--- src/rtl/playback_sequencer.sv ---
// playback_sequencer: transport controller for the music player datapath.
// Turns debounced play/next pulses and ff/rewind switches into play enable,
// song select, a one-cycle song-restart pulse and the beat tick that paces
// the song_reader / note_player. Shares the codec new_frame timebase.
//
// Optional build macro: AUTO_ADVANCE_EN
//   defined   : song_done while playing moves on to the next song and keeps playing
//   undefined : song_done while playing rewinds the same song and pauses
//
// Ports:
//   clk          system clock
//   reset        asynchronous, active-low
//   play_button  one-cycle pulse, toggles play/pause
//   next_button  one-cycle pulse, advance to next song
//   ff_switch    level, 1 = double beat rate
//   r_switch     level, 1 = reverse playback
//   new_frame    one-cycle pulse per codec sample
//   song_done    one-cycle pulse at end of song
//   play         1 while playing (one cycle behind the state)
//   song_reset   one-cycle restart pulse for song_reader
//   current_song selected song index
//   beat         one-cycle beat tick
//   beat_dir     registered copy of r_switch
module playback_sequencer #(
  parameter int BEAT_COUNT = 1000,
  parameter int NUM_SONGS  = 4
) (
  input  logic       clk,
  input  logic       reset,
  input  logic       play_button,
  input  logic       next_button,
  input  logic       ff_switch,
  input  logic       r_switch,
  input  logic       new_frame,
  input  logic       song_done,
  output logic       play,
  output logic       song_reset,
  output logic [1:0] current_song,
  output logic       beat,
  output logic       beat_dir
);

  localparam int CW = $clog2(BEAT_COUNT);
  localparam logic [CW-1:0] TERM_NORM = CW'(BEAT_COUNT - 1);
  localparam logic [CW-1:0] TERM_FF   = CW'(BEAT_COUNT / 2 - 1);
  localparam logic [1:0]    LAST_SONG = 2'(NUM_SONGS - 1);

`ifdef AUTO_ADVANCE_EN
  localparam logic DONE_ADV = 1'b1;
`else
  localparam logic DONE_ADV = 1'b0;
`endif

  typedef enum logic [1:0] {PAUSED, PLAYING, RESTART} state_t;

  state_t        state;
  logic [CW-1:0] frame_cnt;
  logic          advance;
  logic          resume;
  logic [CW-1:0] term;

  // >= rather than == so switching to ff mid-beat (counter already past the
  // short terminal count) fires on the very next frame instead of wrapping.
  assign term = ff_switch ? TERM_FF : TERM_NORM;

  always_ff @(posedge clk or negedge reset) begin
    if (!reset) begin
      state        <= PAUSED;
      play         <= 1'b0;
      song_reset   <= 1'b0;
      current_song <= 2'd0;
      beat         <= 1'b0;
      beat_dir     <= 1'b0;
      frame_cnt    <= '0;
      advance      <= 1'b0;
      resume       <= 1'b0;
    end else begin
      beat_dir   <= r_switch;
      play       <= (state == PLAYING);
      song_reset <= 1'b0;
      beat       <= 1'b0;
      case (state)
        PAUSED: begin
          if (next_button) begin
            state   <= RESTART;
            advance <= 1'b1;
            resume  <= 1'b0;
          end else if (play_button) begin
            state <= PLAYING;
          end
        end
        PLAYING: begin
          if (new_frame) begin
            if (frame_cnt >= term) begin
              frame_cnt <= '0;
              beat      <= 1'b1;
            end else begin
              frame_cnt <= frame_cnt + 1'b1;
            end
          end
          if (next_button) begin
            state   <= RESTART;
            advance <= 1'b1;
            resume  <= 1'b0;
          end else if (song_done) begin
            state   <= RESTART;
            advance <= DONE_ADV;
            resume  <= DONE_ADV;
          end else if (play_button) begin
            state <= PAUSED;
          end
        end
        RESTART: begin
          song_reset <= 1'b1;
          frame_cnt  <= '0;
          if (advance)
            current_song <= (current_song == LAST_SONG) ? 2'd0 : current_song + 2'd1;
          state <= resume ? PLAYING : PAUSED;
        end
        default: state <= PAUSED;
      endcase
    end
  end

endmodule

--- config.mk ---
export PLATFORM = asap7
export DESIGN_NAME = playback_sequencer
export DESIGN_NICKNAME = d
export VERILOG_FILES = /design/src/rtl/playback_sequencer.sv
export SDC_FILE = /design/constraint.sdc
export NUM_CORES = 1
export LEC_CHECK = 0
export BUFFER_PORTS_ARGS = -buffer_cell BUFx2_ASAP7_75t_R
export CAP_MARGIN = 20
export CORE_UTILIZATION = 25
export CORNER = WC
export CTS_BUF_LIST = BUFx8_ASAP7_75t_R BUFx16f_ASAP7_75t_R
export DETAILED_ROUTE_END_ITERATION = 8
export GPL_TIMING_DRIVEN = 0
export PLACE_DENSITY_LB_ADDON = 0.3
export SYNTH_ARGS = -nofsm -noshare
export SYNTH_HDL_FRONTEND = slang
export SYNTH_SLANG_ARGS = --single-unit
--- constraint.sdc ---
# times in ps, capacitances in fF
create_clock -name clk -period 450 [get_ports clk]
set_clock_uncertainty 10 [all_clocks]
set_input_delay 90 -clock clk [delete_from_list [all_inputs] [get_ports clk]]
set_output_delay 90 -clock clk [all_outputs]
set_load 0.5 [all_outputs]
Word-level counts from Yosys, hierarchy flattened

Index checks and enable logic that the tools add are counted.

Bits in registers: 20
Bits in latches: 0
Memory bits (writable): 0
Memory bits (read-only): 0
Input bits: 8
Output and inout bits: 6
Logic and storage cells: 50
Memories kept: 0

Add/sub/neg operators: 2
$mul: 0
Divide/modulo/power cells: 0
Order comparisons: 1
Eq/ne operators: 8
Shifts and indexed selects: 0
Muxes and demuxes: 23
Bitwise logic cells: 0
Reduce and logical (&&, ||, !) cells: 7

Operators with widths:

| operator                                                              | number |
|---|---|
| 10-bit two-way mux                                                    | 3 |
| 10-bit case mux with 2 select lines                                   | 1 |
| 2-bit two-way mux                                                     | 6 |
| 10-bit by 1-bit adder with 10-bit output, second input constant       | 1 |
| 10-bit greater-or-equal comparator                                    | 1 |
| 1-bit two-way mux                                                     | 10 |
| 3-bit inequality test, second input constant                          | 2 |
| 2-bit case mux with 3 select lines                                    | 1 |
| 2-bit AND reduction                                                   | 3 |
| 2-bit equality test, second input constant                            | 2 |
| 2-bit inequality test, second input constant                          | 2 |
| 4-bit inequality test, second input constant                          | 1 |
| 1-bit case mux with 2 select lines                                    | 2 |
| 2-bit nonzero test                                                    | 2 |
| 3-bit AND reduction                                                   | 1 |
| 2-bit by 1-bit adder with 2-bit output, second input constant         | 1 |
| 2-bit by 1-bit equality test with 1-bit output, second input constant | 1 |
| 2-bit logical NOT                                                     | 1 |

Longest topological paths before layout

Gate-level depths: netlist of run 1.

Word-level depth: 5
Depth in mapped cells: 6
Gate-level depth less buffers: 6

Worst setup path before layout of run 1

Ideal clock, no wire load.

Path kind: register -> register
Start: reg frame_cnt[5]
End: reg beat
Setup time: 34.1 ps
Data arrival time: 335.9 ps
Data required time: 405.9 ps
Path slack: 70.0 ps
Cell stages (with the launch flop): 7
Path buffers: 1
Period minus slack after synthesis: 380.0 ps
Path through: DFFASRHQNx1 > OR4x1 > OA21x2 > OR3x1 > AO21x1 > BUFx6f > INVx1

Cells in the longest elaborated chain, start to end: 4

Ends and longest elaborated chain:

| item                               | RTL line | text |
|---|---|---|
| start: declaration                 | 57       | `logic [CW-1:0] frame_cnt;` |
| start signal: assignment           | 98       | `frame_cnt <= frame_cnt + 1'b1;` |
| 10-bit greater-or-equal comparator | 94       | `if (frame_cnt >= term) begin` |
| 1-bit two-way mux                  | 94       |  |
| 1-bit two-way mux                  | 93       | `if (new_frame) begin` |
| 1-bit two-way mux                  | 82       | `case (state)` |
| end signal: assignment             | 72       | `beat <= 1'b0;` |
| end signal: assignment             | 81       | `beat <= 1'b0;` |
| end signal: assignment             | 96       | `beat <= 1'b1;` |
| end: declaration                   | 39       | `output logic beat,` |

Every way passes these cells.
A chain may end at the register's enable or synchronous reset.

Worst setup path in the final report of run 1

Start: reg state[0]
End: reg frame_cnt[5]

Cells in the longest elaborated chain, start to end: 3
Elaborated cells on any way between the ends: 6
Those cells by class: eq/ne (3); mux (1); reduce/logical (2)

Ends and longest elaborated chain:

| item                                                                                  | RTL line | text |
|---|---|---|
| start: declaration                                                                    | 56       | `state_t state;` |
| start signal: assignment                                                              | 118      | `state <= resume ? PLAYING : PAUSED;` |
| 2-bit by 1-bit equality test with 1-bit output or 2-bit equality test (tied branches) | 82       |  |
| 2-bit inequality test (no line) or 2-bit nonzero test (tied branches)                 | n/a      |  |
| 2-bit AND reduction (no line)                                                         | n/a      |  |

Parallel ways exist; a longest one is shown, timed or not.

==> results of run 1 <==
==> layout make-up <==
cell class | count | area (um^2) | area share, %
tap | 56 | 1.63 | 8.71
timing repair buffer | 13 | 0.948 | 5.05
sequential | 19 | 7.20 | 38.4
tie | 19 | 0.831 | 4.43
buffer | 3 | 0.292 | 1.56
inverter | 16 | 0.744 | 3.97
multi-input combinational | 60 | 6.52 | 34.8
clock inverter | 1 | 0.0583 | 0.311
clock buffer | 3 | 0.525 | 2.80
==> logic make-up after synthesis <==
family | count (synthesis) | share of synthesized area (%)
AND/OR/NAND/NOR | 32 | 20.7
AO/OA/AOI/OAI | 20 | 14.7
flip-flops | 19 | 48.7
buffers and inverters | 19 | 7.00
XOR/XNOR | 8 | 8.67
other | 1 | 0.296
==> per-layer routing <==
layer	routed length [um]	vias to the layer above
M2	101	553
M5	11	0
M1	-	381
M6	0	0
M4	11	10
M3	123	32
M7	0	-
==> worst max-delay path: cells and delay by family (launching register included) <==
| kind | cells | cell delay, ps |
|---|---|---|
| AND/OR/NAND/NOR | 2 | 101 |
| AO/OA/AOI/OAI | 1 | 41 |
| flip-flops | 1 | 124 |
| XOR/XNOR | 1 | 53 |
| buffers and inverters | 1 | 46 |
==> power by group through the flow <==
stage / clock network (mW) / registers, mW / logic (mW)
2_1_floorplan: 0 / 0.0433 / 0.0245
3_3_place_gp: 0 / 0.0441 / 0.0303
3_5_place_dp: 0 / 0.0443 / 0.0308
4_1_cts: 0.0320 / 0.0436 / 0.0309
5_1_grt: 0.0329 / 0.0443 / 0.0326
6_report: 0.0312 / 0.0436 / 0.0306
==> synthesized netlist by cell type (2+ instances only) <==
cell type / number
AO21x1: 7
OR3x1: 8
INVx1: 14
AND2x2: 3
OAI21x1: 4
NAND2x1: 2
OA211x2: 2
DFFASRHQNx1: 19
XNOR2x2: 6
BUFx2: 2
AO32x1: 2
AND3x2: 6
OA21x2: 2
NOR2x1: 2
AND3x1: 2
OR4x1: 2
AND4x2: 3
XOR2x2: 2
OR2x2: 3
==> sequential cells by signal, indices dropped and copies added, names as in the netlist <==
register and cells:
beat 1, advance 1, song_reset 1, state 2, current_song 2, play 1, frame_cnt 10, beat_dir 1
==> how the worst min path moves through the flow <==
stage	from	end
6_report	r_switch	beat_dir
5_1_grt	r_switch	beat_dir
4_1_cts	r_switch	beat_dir
3_5_place_dp	r_switch	beat_dir
3_3_place_gp	r_switch	beat_dir
2_1_floorplan	reset	advance
==> through the flow <==
step	area, um^2	instances	worst slack, ps	util [%]	power [mW]
after global routing	18.7	190	33.8	32.6	0.110
after global placement	18.2	186	45.9	31.6	0.0744
after floorplan	15.6	117	70.0	-	0.0678
final	18.7	190	43.9	32.6	0.105
after CTS	18.7	190	42.6	32.6	0.107
after detailed placement	18.2	186	44.0	31.6	0.0752
==> results.md, run 1 <==
* Run status: completed
* Worst-Margin Slew at 133 ps
* Setup TNS at 0 ps
* Unrepaired setup endpoints after global routing: no
* Clock tree from TritonCTS: done
* Share of total power in combinational logic at 29.1%
* Worst setup path startpoint: state[0]
* Worst setup path class: reg -> reg
* Router iterations before antenna repair at 2
* Layout filler cell count at 307
* Maximum number of pins on one net before global-route repair at 20
* Startpoint of the most critical register-to-register path: state[0]
* Share of synthesized area occupied by flip-flops and latches at 48.7%
* Seq pwr share at 41.4%
* Die extent in y at 9.69 um
* Internal power at 74.3 uW
* Arrival @ worst endpoint at 431 ps
* Hold slack final at 17.5 ps
* GR Layer Usage M4 at 0.633%
* Data required time at the worst endpoint at 475 ps
* Fin. max-slew vios at 0
* Depth of the most critical reg-to-reg path at 5
* Synth async-reset ratio at 100%
* Cell breakdown of the critical path: INVx1, AND3x1, OAI21x1, XNOR2x2, AND3x2
* Synth top area share at 48.7%
* Placeable core region at 57.6 um^2
* Final Hold Violating Endpoints at 0
* Post-route fraction of the period consumed by the critical path at 90.2%
* Area of the mapped netlist at 14.8 um^2
* Post-detail-place hpwl at 190 um
* Most congested layer reported by global routing: M2
* Type of destination of the critical path: register
* Via count of the first global-routing pass at 969
* Effective utilization at floorplan at 25.7%
* CTS Root Buffer Type: BUFx8
* Hold-critical path depth at 1
* CTS clock-pin slew for the worst setup and hold paths at 22 ps
* Synth cell types at 27
* DRC errors left at 0
* Startpoint type of the worst setup path: register
* Critical path capture point: frame_cnt[5]
* Setup slack on the worst flop-to-flop path at 44 ps
* Global routing M2 resource utilization at 7.43%
* Clock Latency Late Sink at 63 ps
* Global-route usage over all layers at 3.41%
* Syn avg cell area at 0.149 um^2
* Row count at 28
* Power per cell area at 5620 nW/um^2
* Remaining antenna violation count after routing at 0
* Final net count at 143
* Net load switching power at 31.0 uW
* M3 demand-to-capacity share in global routing at 6.67%
* Most instantiated flip-flop cell in the synthesis netlist: DFFASRHQNx1
* Relative max-transition margin at 58.3%
* Leakage at 177 nW
* Total Die Area at 94.0 um^2
* Library cell with the largest summed area after synthesis: DFFASRHQNx1
* Wirelength, routed at 248 um
* First-pass GRT wire length at 421 um
* Top-Level Pins at 14
* PostCTS Resize Cnt at 0
* PortBufs at 13
* Number of standard cells after synthesis at 99
* Average wire per cell in the routed design at 1.31 um
* Slowest cell on crit path: DFFASRHQNx1
* GR Overflow Total at 0
* Maximum number of buffers from clock root to sink at 2
* Die width at 9.69 um
* Area growth from synthesis to final layout at 26.7%
* Number of DRC markers in iteration 0 at 17
* Max rail drop VDD at 0.00108 V
* Mean number of vias per cell at 5.14
* Number of flip-flops and latches in the synthesized netlist at 19
* Fraction of final layout cells sized beyond drive strength 1 at 37.3%
* Max Clk Rate at 2460 MHz
* Share of total power consumed by net switching at 29.4%
* Hold Crit Class: in -> reg
* Placer congestion estimate at 0.479
* Post-CTS setup repair buffer count at 0
* CTS Hold Bufs at 0
* Diodes inserted at 0
* Setup Viol. Count Final at 0
* Clk sinks at 19
* Ys Warns at 1
* Delay of the slowest cell on the worst path at 124 ps
* Total number of vias at 976
* Commonest cells after routing, fill and taps aside: DFFASRHQNx1 (19), TIEHIx1 (19), BUFx2 (15), INVx1 (14), OR3x1 (8)
* End of the worst register-to-register path: frame_cnt[5]
* Top cells by area, synth: DFFASRHQNx1 (49%), XNOR2x2 (6.5%), OR3x1 (4.7%), AND3x2 (4.1%), AO21x1 (4.1%)
* CTS Buf Count at 3
* Max-cap violations at 0
* Power share of the clock group at 29.6%
* Largest fanout on the critical path at 6
* Min Clock Period, post-route at 406 ps
* H-Tree Level Count at 1
Note: power is estimated with default switching activity, not from simulation.
==> run 2: changes to the inputs <==
--- a/config.mk
+++ b/config.mk
@@ -5,6 +5,7 @@
 export SDC_FILE = /design/constraint.sdc
 export NUM_CORES = 1
 export LEC_CHECK = 0
+export ABC_AREA = 1
 export BUFFER_PORTS_ARGS = -buffer_cell BUFx2_ASAP7_75t_R
 export CAP_MARGIN = 20
 export CORE_UTILIZATION = 25
==> results.md, run 2 <==
* Post-CTS setup repair buffer count at 0 (unchanged)
* Fraction of final layout cells sized beyond drive strength 1 at 21.8% (-16 points)
* Most common cell after layout, fill and taps aside: INVx1
* PostCTS Resize Cnt at 0 (unchanged)
* Critical path capture point: frame_cnt[8]
* Post-route fraction of the period consumed by the critical path at 92.2% (+2.0 points)
* Effective utilization at floorplan at 25.6% (-0.084 points)
* Relative max-transition margin at 49.8% (-8.6 points)
* Hold Crit Class: in -> reg
* Max Clk Rate at 2410 MHz (-2.1%)
* Area growth from synthesis to final layout at 25.3%
* Max rail drop VDD at 0.00114 V (+5.2%)
* Startpoint of the most critical register-to-register path: frame_cnt[1]
* Depth of the most critical reg-to-reg path at 6 (+1)
* Data required time at the worst endpoint at 472 ps (-3 ps)
* Power per cell area at 5370 nW/um^2 (-4.5%)
* Die width at 9.95 um (+2.7%)
* Largest fanout on the critical path at 4 (-2)
* Most used standard cell by instance count after synthesis: INVx1
* Clock Latency Late Sink at 63 ps (about the same)
* Synth top area share at 45.5% (-3.1 points)
* End of the worst register-to-register path: frame_cnt[8]
* Leakage at 173 nW (-2.5%)
* Final net count at 156 (+9.1%)
* DRC errors left at 0 (unchanged)
* Synth async-reset ratio at 100% (unchanged)
* CTS clock-pin slew for the worst setup and hold paths at 22 ps (about the same)
* H-Tree Level Count at 1 (unchanged)
* Run status: completed
* Maximum number of pins on one net before global-route repair at 20 (unchanged)
* Die extent in y at 9.95 um (+2.7%)
* Worst-Margin Slew at 161 ps (+27.4 ps)
* Top-Level Pins at 14 (unchanged)
* Min Clock Period, post-route at 415 ps (+8.79 ps)
* Hold slack final at 17.2 ps (-0.360 ps)
* Mean number of vias per cell at 4.58 (-11%)
* Number of flip-flops and latches in the synthesized netlist at 19 (unchanged)
* Total Die Area at 99.1 um^2 (+5.5%)
* Total number of vias at 939 (-3.8%)
* Startpoint type of the worst setup path: register
* Maximum number of buffers from clock root to sink at 2 (unchanged)
* First-pass GRT wire length at 444 um (+5.5%)
* Remaining antenna violation count after routing at 0 (unchanged)
* CP top delay family: simple AND/OR/NAND/NOR gates
* Ys Warns at 1 (unchanged)
* Buffering stage count on the worst path with inverters included at 0 (-1)
* Clock tree from TritonCTS: done
* Placer congestion estimate at 0.483 (+0.75%)
* CTS Buf Count at 3 (unchanged)
* Placeable core region at 61.7 um^2 (+7.2%)
* Crit. path cell count at 6 (+1)
* Cell breakdown of the critical path: NOR3x1, NAND3x1, NOR2x1, NAND2x1, OAI21x1, NOR2x1
* Commonest cells after routing, fill and taps aside: INVx1 (26), DFFASRHQNx1 (19), TIEHIx1 (19), NOR2x1 (17), BUFx2 (14)
* Type of destination of the critical path: register
* Diodes inserted at 0 (unchanged)
* Wirelength, routed at 246 um (-0.81%)
* Number of DRC markers in iteration 0 at 1 (-16)
* Clk sinks at 19 (unchanged)
* Setup Viol. Count Final at 0 (unchanged)
* Synth cell types at 21 (-22%)
* Most prevalent standard cell on the critical path: NOR2x1
* CTS Root Buffer Type: BUFx8
* Library cell with the largest summed area after synthesis: DFFASRHQNx1
* Most instantiated flip-flop cell in the synthesis netlist: DFFASRHQNx1
* Delay of the slowest cell on the worst path at 115 ps (-9 ps)
* CTS Hold Bufs at 0 (unchanged)
* Area of the mapped netlist at 15.8 um^2 (+6.9%)
* Instance count after placement with tap cells included at 201 (+8.1%)
* Via count of the first global-routing pass at 1027 (+6.0%)
* Worst setup path class: reg -> reg
* PortBufs at 13 (unchanged)
* Arrival @ worst endpoint at 437 ps (+6 ps)
* Row count at 29 (+3.6%)
* Number of standard cells after synthesis at 112 (+13%)
* Fin. max-slew vios at 0 (unchanged)
* Router iterations before antenna repair at 2 (unchanged)
* Syn avg cell area at 0.141 um^2 (-5.5%)
* Global-route usage over all layers at 3.44% (+0.029 points)
* Post-detail-place hpwl at 202 um (+6.3%)
* Share of synthesized area occupied by flip-flops and latches at 45.5% (-3.1 points)
* Final Hold Violating Endpoints at 0 (unchanged)
* Registers with the most flip-flops: frame_cnt (10), current_song (2), state (2)
* Unrepaired setup endpoints after global routing: no
* Post-layout instance count excluding filler cells at 205 (+7.9%)
* Most common library cells after synthesis: INVx1 (26), DFFASRHQNx1 (19), NOR2x1 (17)
* Slowest cell on crit path: DFFASRHQNx1
* Max-cap violations at 0 (unchanged)
* Largest Register: frame_cnt
* Average wire per cell in the routed design at 1.20 um (-8.1%)
* Top cells by area, synth: DFFASRHQNx1 (46%), NOR2x1 (9.4%), INVx1 (7.2%), NAND2x1 (6.1%), XOR2x2 (5.1%)
* Setup slack on the worst flop-to-flop path at 35 ps (-9 ps)
* Worst setup path startpoint: frame_cnt[1]
* GR Overflow Total at 0 (unchanged)
* Setup TNS at 0 ps (unchanged)
* Number of flip-flops under the largest register name at 10 (unchanged)
-- run 2: area by class of cell --
class / instances / area (um^2)
inverters: 27 / 1.21
tie cells: 19 / 0.831
flip-flops and latches: 19 / 7.20
fillers: 308 / 41.9
clock inverters: 1 / 0.0583
multi-input cells: 63 / 7.14
well taps: 58 / 1.69
plain buffers: 2 / 0.219
repair buffers: 13 / 0.948
clock buffers: 3 / 0.525
-- run 2: kinds of logic after synthesis --
group | synth area share [%]
AO/OA/AOI/OAI | 12.3
buffers and inverters | 9.03
flip-flops | 45.5
other | 0.276
XOR/XNOR | 6.08
AND/OR/NAND/NOR | 26.8
-- run 2: metrics by stage --
step                cell area, um^2  worst slack, ps  total power [mW]  utilization (%)
floorplan                      16.6             63.9            0.0689                -
detailed placement             19.2             32.7            0.0763             31.2
finish                         19.8             35.1             0.106             32.1
global route                   19.8             10.9             0.111             32.1
global placement               19.2             37.1            0.0754             31.2
CTS                            19.8             33.7             0.108             32.1
-- run 2: metal layers --
layer  track usage [%]  routed length, um
M3                7.11                127
M6                   0                  0
M7                   0                  0
M5               0.863                  5
M4                1.53                 17
M2                7.16                 95
-- run 2: worst min path at each step --
| stage | startpoint | to | depth (start not counted) | slack, ps |
|---|---|---|---|---|
| after detailed placement | advance | advance | 1 | 77 |
| final | r_switch | beat_dir | 1 | 17 |
| after floorplan | reset | advance | 0 | 52 |
| after CTS | r_switch | beat_dir | 1 | 16 |
| after global routing | r_switch | beat_dir | 1 | 15 |
| after global placement | advance | advance | 1 | 74 |
-- run 2: report_power, final --
group | internal (mW) | switching (mW)
clock network | 0.0182 | 0.0127
logic | 0.0173 | 0.0165
registers | 0.0363 | 0.00536
==> run 3: changes to the inputs <==
--- a/config.mk
+++ b/config.mk
@@ -8,12 +8,14 @@
 export ABC_AREA = 1
 export BUFFER_PORTS_ARGS = -buffer_cell BUFx2_ASAP7_75t_R
 export CAP_MARGIN = 20
+export CORE_ASPECT_RATIO = 1.4
 export CORE_UTILIZATION = 25
 export CORNER = WC
 export CTS_BUF_LIST = BUFx8_ASAP7_75t_R BUFx16f_ASAP7_75t_R
 export DETAILED_ROUTE_END_ITERATION = 8
 export GPL_TIMING_DRIVEN = 0
 export PLACE_DENSITY_LB_ADDON = 0.3
+export SETUP_SLACK_MARGIN = 15.0
 export SYNTH_ARGS = -nofsm -noshare
 export SYNTH_HDL_FRONTEND = slang
 export SYNTH_SLANG_ARGS = --single-unit
==> constraint.sdc (replaced) <==
# times in ps, capacitances in fF
create_clock -name clk -period 430 [get_ports clk]
set_clock_uncertainty 10 [all_clocks]
set_input_delay 86 -clock clk [delete_from_list [all_inputs] [get_ports clk]]
set_output_delay 86 -clock clk [all_outputs]
set_load 0.5 [all_outputs]
==> results.md, run 3 (synthesized netlist as in run 2, its figures left out) <==
* Run status: completed
* Clk sinks at 19 (unchanged)
* Post-detail-place hpwl at 188 um (-7.2%)
* Cell breakdown of the critical path: AND3x4, NOR2x2, NOR2x1, NAND2x1, NAND2x1, AOI21x1
* Clock Latency Late Sink at 63 ps (about the same)
* Layout filler cell count at 317 (+2.9%)
* Max Clk Rate at 2500 MHz (+3.9%)
* Maximum number of buffers from clock root to sink at 2 (unchanged)
* First-pass GRT wire length at 402 um (-9.5%)
* Startpoint type of the worst setup path: register
* Row count at 34 (+17%)
* Total Die Area at 99.5 um^2 (+0.45%)
* Most prevalent standard cell on the critical path: NAND2x1
* Type of destination of the critical path: register
* Area growth from synthesis to final layout at 27.9%
* Global-route usage over all layers at 3.06% (-0.38 points)
* CP top delay family: simple AND/OR/NAND/NOR gates
* Arrival @ worst endpoint at 419 ps (-18 ps)
* Max rail drop VDD at 0.00136 V (+20%)
* Effective utilization at floorplan at 25.7% (+0.11 points)
* Leakage at 173 nW (about the same)
* PostCTS Resize Cnt at 0 (unchanged)
* Die extent in y at 11.4 um (+15%)
* Final net count at 156 (unchanged)
* Largest fanout on the critical path at 9 (+5)
* CTS Hold Bufs at 0 (unchanged)
* Min Clock Period, post-route at 399 ps (-15.4 ps)
* Most common cell after layout, fill and taps aside: INVx1
* Share of the core filled with cells at 32.9% (+0.80 points)
* Clock tree from TritonCTS: done
* PortBufs at 13 (unchanged)
* Unrepaired setup endpoints after global routing: no
* Power per cell area at 5460 nW/um^2 (+1.6%)
* Via count of the first global-routing pass at 980 (-4.6%)
* Mean number of vias per cell at 4.41 (-3.6%)
* H-Tree Level Count at 1 (unchanged)
* Slowest cell on crit path: DFFASRHQNx1
* Router iterations before antenna repair at 3 (+1)
* Crit. path cell count at 6 (unchanged)
* Fraction of final layout cells sized beyond drive strength 1 at 21.8% (unchanged)
* Post-DP Area at 19.5 um^2 (+1.5%)
* Average wire per cell in the routed design at 1.08 um (-10%)
* Worst setup path class: reg -> reg
* Wirelength, routed at 232 um (-5.7%)
* Worst-Margin Slew at 161 ps (-0.116 ps)
* Hold slack final at 13.1 ps (-4.10 ps)
* Cell area after layout at 20.2 um^2 (+2.1%)
* Maximum number of pins on one net before global-route repair at 20 (unchanged)
* Post-route fraction of the period consumed by the critical path at 92.9% (+0.70 points)
* Total number of vias at 949 (+1.1%)
* Post-CTS setup repair buffer count at 0 (unchanged)
* Die width at 8.72 um (-12%)
* Relative max-transition margin at 49.8% (about the same)
* Number of flip-flops under the largest register name at 10 (unchanged)
* Setup Viol. Count Final at 0 (unchanged)
* Hold Crit Class: in -> reg
* Overall power of the completed layout at 110 uW (+3.7%)
* Placer congestion estimate at 0.495 (+2.6%)
* Largest Register: frame_cnt
* Number of DRC markers in iteration 0 at 10 (+9)
* Fin. max-slew vios at 0 (unchanged)
* Placeable core region at 61.5 um^2 (-0.43%)
* GR Overflow Total at 0 (unchanged)
* Buffering stage count on the worst path with inverters included at 0 (unchanged)
* Commonest cells after routing, fill and taps aside: INVx1 (27), DFFASRHQNx1 (19), TIEHIx1 (19), NOR2x1 (17), BUFx2 (14)
* CTS Buf Count at 3 (unchanged)
* Top-Level Pins at 14 (unchanged)
* Remaining antenna violation count after routing at 0 (unchanged)
* Delay of the slowest cell on the worst path at 121 ps (+6 ps)
* Depth of the most critical reg-to-reg path at 6 (unchanged)
* Diodes inserted at 0 (unchanged)
* Data required time at the worst endpoint at 449 ps (-23 ps)
* Registers with the most flip-flops: frame_cnt (10), current_song (2), state (2)
* Setup TNS at 0 ps (unchanged)
* CTS Root Buffer Type: BUFx8
* Hold-critical path depth at 1 (unchanged)
* Final Hold Violating Endpoints at 0 (unchanged)
* DRC errors left at 0 (unchanged)
* CTS clock-pin slew for the worst setup and hold paths at 22 ps (about the same)
* Max-cap violations at 0 (unchanged)
-- run 3: where the power goes --
part	leakage, nW	switching (mW)	internal (mW)
registers	39.4	0.00543	0.0380
logic	123	0.0167	0.0181
clock network	10.3	0.0132	0.0189
total	173	0.0353	0.0750
-- run 3: stage by stage --
step,instances,setup slack [ps]
after floorplan,130,43.9
after global placement,211,19.1
after detailed placement,211,17.7
after CTS,215,19.2
after global routing,215,16.2
final,215,30.5
-- run 3: final timing paths --
path	from	to	slack, ps
worst max-delay path	state[1]	frame_cnt[9]	31
worst min-delay path	r_switch	beat_dir	13
worst max register to register	state[1]	frame_cnt[9]	31
worst min register to register	advance	advance	76
max in group asynchronous	reset	state[1]	350
min in group asynchronous	reset	frame_cnt[8]	31
-- run 3: area by class of cell --
| cell class | instances | area (um^2) | share of cell area [%] |
|---|---|---|---|
| buffer | 2 | 0.219 | 1.08 |
| clock buffer | 3 | 0.525 | 2.59 |
| clock inverter | 1 | 0.0437 | 0.216 |
| inverter | 27 | 1.21 | 5.98 |
| multi-input combinational | 63 | 7.28 | 36.0 |
| sequential | 19 | 7.20 | 35.6 |
| tap | 68 | 1.98 | 9.80 |
| tie | 19 | 0.831 | 4.11 |
| timing repair buffer | 13 | 0.948 | 4.68 |
-- run 3: worst reg2reg max path, stage by stage, from the launching register on --
cell,delay [ps]
DFFASRHQNx1,121
AND3x4,64
NOR2x2,42
NOR2x1,51
NAND2x1,39
NAND2x1,20
AOI21x1,19
-- run 3: per-layer routing --
layer	share of wire (%)	vias up	track usage, %	wire, um
M7	0	-	0	0
M4	5.2	12	1.19	12
M6	0	0	0	0
M1	-	385	-	-
M2	39	528	6.03	91
M5	3.0	0	1.08	7
M3	52	24	6.57	121
